<file path="config.mk">
export PLATFORM = ihp-sg13g2
export DESIGN_NAME = seq_generator_flat
export DESIGN_NICKNAME = d
export VERILOG_FILES = /design/src/rtl/seq_generator_if.sv /design/src/rtl/seq_generator.sv /design/src/flat_wrapper.sv
export SDC_FILE = /design/constraint.sdc
export NUM_CORES = 1
export LEC_CHECK = 0
export BUFFER_PORTS_ARGS = -buffer_cell sg13g2_buf_4
export CORE_UTILIZATION = 36
export DETAILED_ROUTE_END_ITERATION = 6
export PLACE_DENSITY_LB_ADDON = 0.15
export SLEW_MARGIN = 20
export SYNTH_ARGS = -nofsm -noshare
export SYNTH_HDL_FRONTEND = slang
export SYNTH_SLANG_ARGS = --single-unit
</file>
<file path="constraint.sdc">
create_clock -name clk -period 1.18 [get_ports clk]
set_input_delay 0.059 -clock clk [delete_from_list [all_inputs] [get_ports clk]]
set_output_delay 0.059 -clock clk [all_outputs]
set_load 0.01 [all_outputs]
</file>
<file path="src/rtl/seq_generator_if.sv">
// Handshake and serial-output bundle of the sync+payload frame transmitter.
// The master side requests frames and the slave side is the transmitter itself.
interface seq_generator_if #(
    parameter int DATA_W = 8
);
    logic              start;
    logic [DATA_W-1:0] data_in;
    logic              ready;
    logic              busy;
    logic              x;
    logic              x_valid;
    logic              done;

    modport master (
        output start, data_in,
        input  ready, busy, x, x_valid, done
    );

    modport slave (
        input  start, data_in,
        output ready, busy, x, x_valid, done
    );
endinterface

</file>
<file path="src/rtl/seq_generator.sv">
// Serial frame transmitter: sync word then latched payload, MSB first, one bit
// per clock, followed by an idle gap whose first cycle carries a done pulse.
module seq_generator #(
    parameter int                SYNC_W   = 4,
    parameter logic [SYNC_W-1:0] SYNC_PAT = 4'b1010,
    parameter int                DATA_W   = 8,
    parameter int                GAP      = 2
) (
    input logic            clk,
    input logic            rst_n,
    seq_generator_if.slave bus
);
    localparam int TOT_W   = SYNC_W + DATA_W;
    localparam int BIT_MAX = ((SYNC_W > DATA_W) ? SYNC_W : DATA_W) - 1;
    localparam int BIT_CW  = (BIT_MAX > 0) ? $clog2(BIT_MAX + 1) : 1;
    localparam int GAP_CW  = (GAP > 1) ? $clog2(GAP) : 1;

    typedef enum logic [1:0] {
        S_IDLE,
        S_SYNC,
        S_DATA,
        S_GAP
    } state_t;

    state_t             state;
    logic [TOT_W-1:0]   shreg;
    logic [BIT_CW-1:0]  bit_cnt;
    logic [GAP_CW-1:0]  gap_cnt;
    logic               x_valid_q;
    logic               done_q;
    logic               ready_q;

    // The serial bit is the shift register MSB; the frame shifts zeros in behind
    // it, so the line idles low once the last payload bit has left.
    assign bus.x       = shreg[TOT_W-1];
    assign bus.x_valid = x_valid_q;
    assign bus.done    = done_q;
    assign bus.ready   = ready_q;
    assign bus.busy    = ~ready_q;

    // NOTE: state is updated with non-blocking assignments so every register
    // samples the pre-edge values, independent of statement order.
    always_ff @(posedge clk or negedge rst_n) begin
        if (!rst_n) begin
            state     <= S_IDLE;
            shreg     <= '0;
            bit_cnt   <= '0;
            gap_cnt   <= '0;
            x_valid_q <= 1'b0;
            done_q    <= 1'b0;
            ready_q   <= 1'b1;
        end else begin
            done_q <= 1'b0;
            case (state)
                S_IDLE: begin
                    if (bus.start) begin
                        shreg     <= {SYNC_PAT, bus.data_in};
                        bit_cnt   <= BIT_CW'(SYNC_W - 1);
                        x_valid_q <= 1'b1;
                        ready_q   <= 1'b0;
                        state     <= S_SYNC;
                    end
                end
                S_SYNC: begin
                    shreg <= shreg << 1;
                    if (bit_cnt == '0) begin
                        bit_cnt <= BIT_CW'(DATA_W - 1);
                        state   <= S_DATA;
                    end else begin
                        bit_cnt <= bit_cnt - 1'b1;
                    end
                end
                S_DATA: begin
                    shreg <= shreg << 1;
                    if (bit_cnt == '0) begin
                        x_valid_q <= 1'b0;
                        done_q    <= 1'b1;
                        gap_cnt   <= GAP_CW'(GAP - 1);
                        state     <= S_GAP;
                    end else begin
                        bit_cnt <= bit_cnt - 1'b1;
                    end
                end
                S_GAP: begin
                    if (gap_cnt == '0) begin
                        ready_q <= 1'b1;
                        state   <= S_IDLE;
                    end else begin
                        gap_cnt <= gap_cnt - 1'b1;
                    end
                end
                default: state <= S_IDLE;
            endcase
        end
    end
endmodule

</file>
<file path="src/flat_wrapper.sv">
// flat-port wrapper written by rule: the top's interface ports become plain ports
module seq_generator_flat 
#(
    parameter int                SYNC_W   = 4,
    parameter logic [SYNC_W-1:0] SYNC_PAT = 4'b1010,
    parameter int                DATA_W   = 8,
    parameter int                GAP      = 2
)
  (clk, rst_n, bus_start, bus_data_in, bus_ready, bus_busy, bus_x, bus_x_valid, bus_done);
  seq_generator_if #(.DATA_W(DATA_W)) bus_i ();
  input logic clk;
  input logic rst_n;
  input wire logic [$bits(bus_i.start)-1:0] bus_start;
  input wire logic [$bits(bus_i.data_in)-1:0] bus_data_in;
  output wire logic [$bits(bus_i.ready)-1:0] bus_ready;
  output wire logic [$bits(bus_i.busy)-1:0] bus_busy;
  output wire logic [$bits(bus_i.x)-1:0] bus_x;
  output wire logic [$bits(bus_i.x_valid)-1:0] bus_x_valid;
  output wire logic [$bits(bus_i.done)-1:0] bus_done;
  assign bus_i.start = bus_start;
  assign bus_i.data_in = bus_data_in;
  assign bus_ready = bus_i.ready;
  assign bus_busy = bus_i.busy;
  assign bus_x = bus_i.x;
  assign bus_x_valid = bus_i.x_valid;
  assign bus_done = bus_i.done;
  seq_generator #(.SYNC_W(SYNC_W), .SYNC_PAT(SYNC_PAT), .DATA_W(DATA_W), .GAP(GAP)) u_core (.clk(clk), .rst_n(rst_n), .bus(bus_i));
endmodule
</file>
==> run metrics, run 1 <==
initial antenna violation count=0; cell accounting for the most synthesized area=dfrbpq_1; I/O pin count=16; nature of the critical path startpoint=flop; DP Worst Slack=0.257 ns; hpwl dp=between 3 and 4 mm; Routed Antenna Nets=0; r2r startpoint=u_core.state[0]; Starting Density=36.9%; Net Count, Synth=151; Fmax=1.06 GHz; vias in the first global route=1,088; Die Width=around 120 um; later-pin clock latency in the skew report=0.19 ns; CTS Sinks=21; Vias/cell=5.98; status=finished, final reports clean; num rows=21; global-route wire length before repair=between 6 and 7 mm; Rel. slew slack=about nine tenths; First DRT Iteration DRCs=91; Critical Path Slowest Stage Cell=dfrbpq_1; Critical Path AT=1.01 ns; pwr dens=1140 mW/mm^2; Required @ worst endpoint=1.25 ns; Post-Synthesis Cells=140; RSZ-0062 raised after global routing=no; root buffer cell=buf_4; setup slack after layout=0.237 ns; final setup fails=0; Static Leak=between 200 and 250 nW; CP max FO=8; minimum clock period=0.943 ns; Post-Synthesis Cell Area=0.00235 mm^2; min-delay worst type=in -> async; FF-to-FF setup slack=0.24 ns; critical path, cell by cell=buf_1, buf_1, nand2b_1, o21ai_1, a21oi_1; kind of critical path=reg -> reg; clk_skew=0.00520 ns; die extent in y=116 um; Syn Area/Cell=16.8 um^2; final hold vios=0; buffer depth of the longest clock path=2; H-tree Lvls=2; total of max-cap violations=0; Metal3 Usage GRT=under 10%; DR vias=1,004; Final period util=79.9%; setup bufs post-CTS=0; setup_tns=0 ns; WL final=between 3 and 4 mm; max-fanout violation count=0; Metal2 usage=11.7%; CTS resizes=0; CP dominant cell by count=buf_1; total grt overflow=0; Core Area=~0.0064 mm^2; GRT Metal4 Usage=0%; Worst Reg-to-Reg Cells=5; Post-route DRC=0; Worst Tran Pin Value=0.237 ns; TritonRoute pass-1 iters=4; area share of the largest cell type after synthesis=43.8%; placed cells=160; Num CTS Buffers=5; part of the Yosys area used for sequential elements=43.8%; Hold Buf Count CTS=0; Crit. End Element=flop; global route hottest layer=Metal2; routed len/inst=between 20 and 25 um; Die Area=0.0134 mm^2; Ys Warns=1; reg2reg end=u_core.shreg[10]; IO Port Bufs=15; Tot Pwr=slightly below 3 mW; clock slew at reported path FFs=0.05 ns; final std cells w/o fill=168; tapcell count=0; P&R area growth vs syn=8.57%; #FFs+latches synth=21; max incr delay on CP=0.25 ns; pin count of the biggest net entering global routing=9; top cells by area, synth=dfrbpq_1 44%, o21ai_1 8.5%, mux2_1 4.6%, mux2_2 4.2%, nand3_1 4.2%; Placer Congestion=0.468; all-layer global routing usage=roughly 4.5%; share of layout cells above drive strength 1=18.5%; CTS tree=built; Antenna diodes=0; post-synthesis cell type count=26; Peak VDD IR=5.48 mV; number of max-slew violations in the final report=0; final net count=178
-- kinds of logic (layout without fill, tap and decap cells) --
| family | count (synthesis) | after routing | share of synthesized area, % |
|---|---|---|---|
| AO/OA/AOI/OAI | 37 | 37 | 15.3 |
| buffers and inverters | 16 | 44 | 10.7 |
| flip-flops | 21 | 21 | 43.8 |
| multiplexers | 11 | 11 | 8.88 |
| AND/OR/NAND/NOR | 55 | 55 | 21.3 |
-- state kept, by name, summed over array words and instances, names as in the netlist --
| name | count |
|---|---|
| u_core.bit_cnt | 3 |
| u_core.bus.done | 1 |
| u_core.state | 2 |
| u_core.bus.ready | 1 |
| u_core.shreg | 12 |
| u_core.bus.x_valid | 1 |
| u_core.gap_cnt | 1 |
-- area by class of cell --
type                    count  area, um^2
fillers                   413        3810
multi-input cells         103        1070
flip-flops and latches     21        1030
repair buffers             31         337
clock buffers               5        72.6
inverters                   5        27.2
clock inverters             3        16.3
-- worst max-delay path by stage --
| stage | start | endpoint | slack, ns | cells past startpoint |
|---|---|---|---|---|
| finish | u_core.state[0] | u_core.shreg[10] | 0.24 | 5 |
| CTS | u_core.state[0] | u_core.shreg[1] | 0.24 | 5 |
| global route | u_core.state[0] | u_core.shreg[1] | 0.15 | 5 |
| detailed placement | u_core.state[0] | u_core.shreg[1] | 0.26 | 5 |
| global placement | u_core.state[0] | u_core.bus.ready | 0.30 | 5 |
| floorplan | u_core.state[0] | u_core.bit_cnt[2] | 0.48 | 4 |
-- cells in the final DEF, fill, tap and decap left out --
cell type  Yosys  final
buf_4          2     20
nand3_1       11     11
or2_1          6      6
a221oi_1       2      2
nand4_1        1      1
buf_1          1     14
a21o_1         3      3
or3_2          3      3
nand2b_1       9      9
nor2_1         8      8
mux2_1         6      6
buf_2          3      2
dfrbpq_1      21     21
a21oi_1        9      9
or3_1          1      1
nor2b_1        3      3
a22oi_1        1      1
o21ai_1       22     22
mux2_2         5      5
and2_1         3      3
inv_1          5      8
nand2_1        7      7
nor3_2         1      1
nor3_1         2      2
-- where the power goes --
group	switching, mW	total (mW)	internal [mW]
Sequential	0.184	1.58	1.39
Clock	0.168	0.332	0.164
Combinational	0.494	0.998	0.505
Total	0.846	2.91	2.06
-- synth_stat cells, drive strengths merged --
cell / count
nor3: 3
buf: 11
nor2b: 3
a221oi: 2
nand2: 7
or3: 4
nand4: 1
a21oi: 9
nand2b: 9
and2: 3
a22oi: 1
o21ai: 22
dfrbpq: 21
a21o: 3
nor2: 8
mux2: 11
inv: 5
or2: 6
nand3: 11
-- critical path, delay by kind of cell, from the launching register on --
kind            cells  cell delay (ns)
flops               1             0.25
buf+inv             2             0.32
simple gates        1             0.11
compound gates      2             0.15
-- per-stage QoR --
stage          utilization (%)  hold slack (ns)  instance area (um^2)
6_report                  40.1           0.0694                  2550
5_1_grt                   40.1           0.0588                  2550
4_1_cts                   40.1           0.0681                  2550
3_5_place_dp              38.7            0.271                  2460
3_3_place_gp              38.7            0.267                  2460
2_1_floorplan                -            0.156                  2350
-- layer usage --
| metal | vias to the layer above | wire length, um |
|---|---|---|
| Metal2 | 443 | 2180 |
| Metal5 | - | 0 |
| Metal3 | 8 | 1790 |
| Metal1 | 553 | - |
| Metal4 | 0 | 37 |
Power figures use the tool's default switching activity.
==> inputs of run 2 (changes only) <==
--- a/config.mk
+++ b/config.mk
@@ -5,6 +5,7 @@
 export SDC_FILE = /design/constraint.sdc
 export NUM_CORES = 1
 export LEC_CHECK = 0
+export ABC_AREA = 1
 export BUFFER_PORTS_ARGS = -buffer_cell sg13g2_buf_4
 export CORE_UTILIZATION = 36
 export DETAILED_ROUTE_END_ITERATION = 6
==> constraint.sdc (replaced) <==
create_clock -name clk -period 0.8 [get_ports clk]
set_input_delay 0.04 -clock clk [delete_from_list [all_inputs] [get_ports clk]]
set_output_delay 0.04 -clock clk [all_outputs]
set_load 0.01 [all_outputs]
==> run 2 against run 1 <==
Against the previous run:
- the flow now finishes with violations (setup timing)
- largest cell class is now sequential cells
- core utilization is 7.2 points higher
- final area is 8.6% lower
- highest routed layer unchanged
- routed wire length is 24% lower
- critical path depth stayed put
- clock power is 47% higher
- critical endpoint is now u_core.shreg[4]
- final cell count is 4.2% lower
- area after synthesis is 18% lower
==> run metrics, run 2 <==
status=finished with violations; failing checks=setup timing; buffer depth of the longest clock path=2 (unchanged); number of max-slew violations in the final report=0 (unchanged); critical path, cell by cell=buf_1, a21oi_2, buf_4, nand2_1, o21ai_1; share of layout cells above drive strength 1=27.3% (+8.9 points); #FFs+latches synth=21 (unchanged); later-pin clock latency in the skew report=0.19 ns (about the same); die extent in y=108 um (-6.6%); Vias/cell=5.27 (-12%); Crit path max-delay family=buffers and inverters; Placer Congestion=0.472 (+0.77%); IO Port Bufs=15 (unchanged); Hold Buf Count CTS=0 (unchanged); Critical Path AT=0.87 ns (-0.14 ns); Post-route DRC=0 (unchanged); Most used DFF post-synth=dfrbpq_1; Peak VDD IR=14.6 mV (+170%); kind of critical path=reg -> reg; area share of the largest cell type after synthesis=53.4% (+9.7 points); area of the multi-input gates=668 um^2 (-38%); setup slack after layout=-0.00146 ns (-0.238 ns); Rel. slew slack=93.7% (+3.2 points); max incr delay on CP=0.22 ns (-0.03 ns); P&R area growth vs syn=21.1%; Die Width=108 um (-6.6%); total grt overflow=0 (unchanged); post-synthesis cell type count=19 (-27%); registers with the most flip-flops=u_core.shreg (12), u_core.bit_cnt (3), u_core.state (2); H-tree Lvls=2 (unchanged); CP max FO=8 (unchanged); pin count of the biggest net entering global routing=9 (unchanged); fin area=0.00233 mm^2 (-8.6%); Routed Antenna Nets=0 (unchanged); Net Count, Synth=130 (-14%); Die Area=0.0117 mm^2 (-13%); RSZ-0062 raised after global routing=yes; global-route wire length before repair=5.07 mm (-25%); all-layer global routing usage=3.94% (-0.51 points); final net count=171 (-3.9%); part of the Yosys area used for sequential elements=53.4% (+9.7 points); cell accounting for the most synthesized area=dfrbpq_1; TritonRoute pass-1 iters=4 (unchanged); most common cell in the netlist=nand2_1; Worst Tran Pin Value=0.157 ns (-0.0804 ns); Fmax=1.25 GHz (+18%); FF/Latch Area=0.00103 mm^2 (+0.35%); Largest Register=u_core.shreg; Static Leak=175 nW (-30%); top cells by area, synth=dfrbpq_1 53%, o21ai_1 9.9%, nand2_1 9.8%, inv_1 5.4%, buf_16 4.7%; total of max-cap violations=0 (unchanged); min-delay worst type=in -> reg; final hold vios=0 (unchanged); Num CTS Buffers=5 (unchanged); WL final=3.02 mm (-24%); Final period util=100% (+20 points); initial antenna violation count=0 (unchanged); final setup fails=2 (+2); Buf/Inv on CP=2 (unchanged); Syn Area/Cell=16.2 um^2 (-3.6%); max-fanout violation count=0 (unchanged); DR vias=849 (-15%); commonest cells after routing, fill and taps aside=22 x inv_1, 22 x buf_4, 21 x o21ai_1; CTS tree=built; Post-Synthesis Cells=119 (-15%); routed len/inst=18.8 um (-21%); vias in the first global route=874 (-20%); clk_skew=0.00463 ns (-0.000567 ns); root buffer cell=buf_4; Antenna diodes=0 (unchanged); nature of the critical path startpoint=flop; Post-Synthesis Cell Area=0.00193 mm^2 (-18%); Starting Density=39.0% (+2.1 points); num rows=18 (-14%); Critical Path Slowest Stage Cell=dfrbpq_2; CTS Sinks=21 (unchanged); fillers=301 (-27%); minimum clock period=0.801 ns (-0.142 ns); Synth top cells by count=26 x nand2_1, 21 x dfrbpq_1, 21 x o21ai_1; Core Area=0.00493 mm^2 (-22%); placed cell area=0.00214 mm^2 (-13%); tapcell count=0 (unchanged); First DRT Iteration DRCs=23 (-75%); Crit. End Element=flop; Ys Warns=1 (unchanged); max reg flops=12 (unchanged); hpwl dp=2.27 mm (-25%); Required @ worst endpoint=0.87 ns (-0.38 ns); I/O pin count=16 (unchanged); DP Worst Slack=-0.00908 ns (-0.266 ns); pwr dens=1940 mW/mm^2 (+71%); clock slew at reported path FFs=0.05 ns (about the same); Fin Hold WS=0.0239 ns (-0.0456 ns)
run 2: worst paths after layout:
check	startpoint	end	slack, ns	cells past startpoint
max in group asynchronous	rst_n	u_core.shreg[1]	0.53	2
min in group asynchronous	rst_n	u_core.shreg[7]	0.06	1
max	u_core.state[0]	u_core.shreg[4]	-0.001	5
max reg2reg	u_core.state[0]	u_core.shreg[4]	-0.001	5
min	bus_start	u_core.bus.x_valid	0.02	3
min reg2reg	u_core.bus.x_valid	u_core.bus.x_valid	0.30	2
run 2: routing by layer:
| layer | global-route usage [%] | vias to the layer above | wire length (um) |
|---|---|---|---|
| Metal1 | - | 473 | - |
| Metal2 | 9.74 | 370 | 1610 |
| Metal3 | 6.44 | 6 | 1400 |
| Metal4 | 0 | 0 | 13 |
| Metal5 | 0 | - | 0 |
run 2: metrics by stage:
stage	power, mW	TNS (ns)	std cells	util, %
after floorplan	3.57	0	119	-
after global placement	3.82	0	145	43.3
after detailed placement	3.85	-0.0228	145	43.3
after CTS	4.41	-0.00495	157	45.8
after global routing	4.89	-0.995	161	47.3
final	4.53	-0.00203	161	47.3
run 2: worst register-to-register path, delay by kind of cell (launching register included):
kind            cells  stage delay (ns)
compound gates      2             0.16
buf+inv             2             0.24
flops               1             0.22
simple gates        1             0.06
run 2: cells by family after synthesis:
group,Yosys count,share of synthesized area (%)
and+or+nand+nor,41,17.2
AOI/OAI and AO/OA,30,14.6
buffers and inverters,25,13.2
DFF,21,53.4
xor gates and xnor gates,2,1.51
run 2: what timing repair did:
item | in CTS | in global routing
pin swaps | 2 | 4
setup buffers | 4 | 4
gates resized for setup | 1 | 10
setup endpoints to repair | 16 | 19
run 2: where the power goes:
group	switching (mW)	internal, mW
combinational	0.911	0.824
sequential	0.182	2.13
clock	0.245	0.242
run 2: area by class of cell:
type / count / area share (%)
Inverter: 20 / 4.75
Multi-Input combinational cell: 73 / 28.6
Timing Repair Buffer: 39 / 18.5
Clock buffer: 5 / 3.11
Sequential cell: 21 / 44.3
Clock inverter: 3 / 0.700
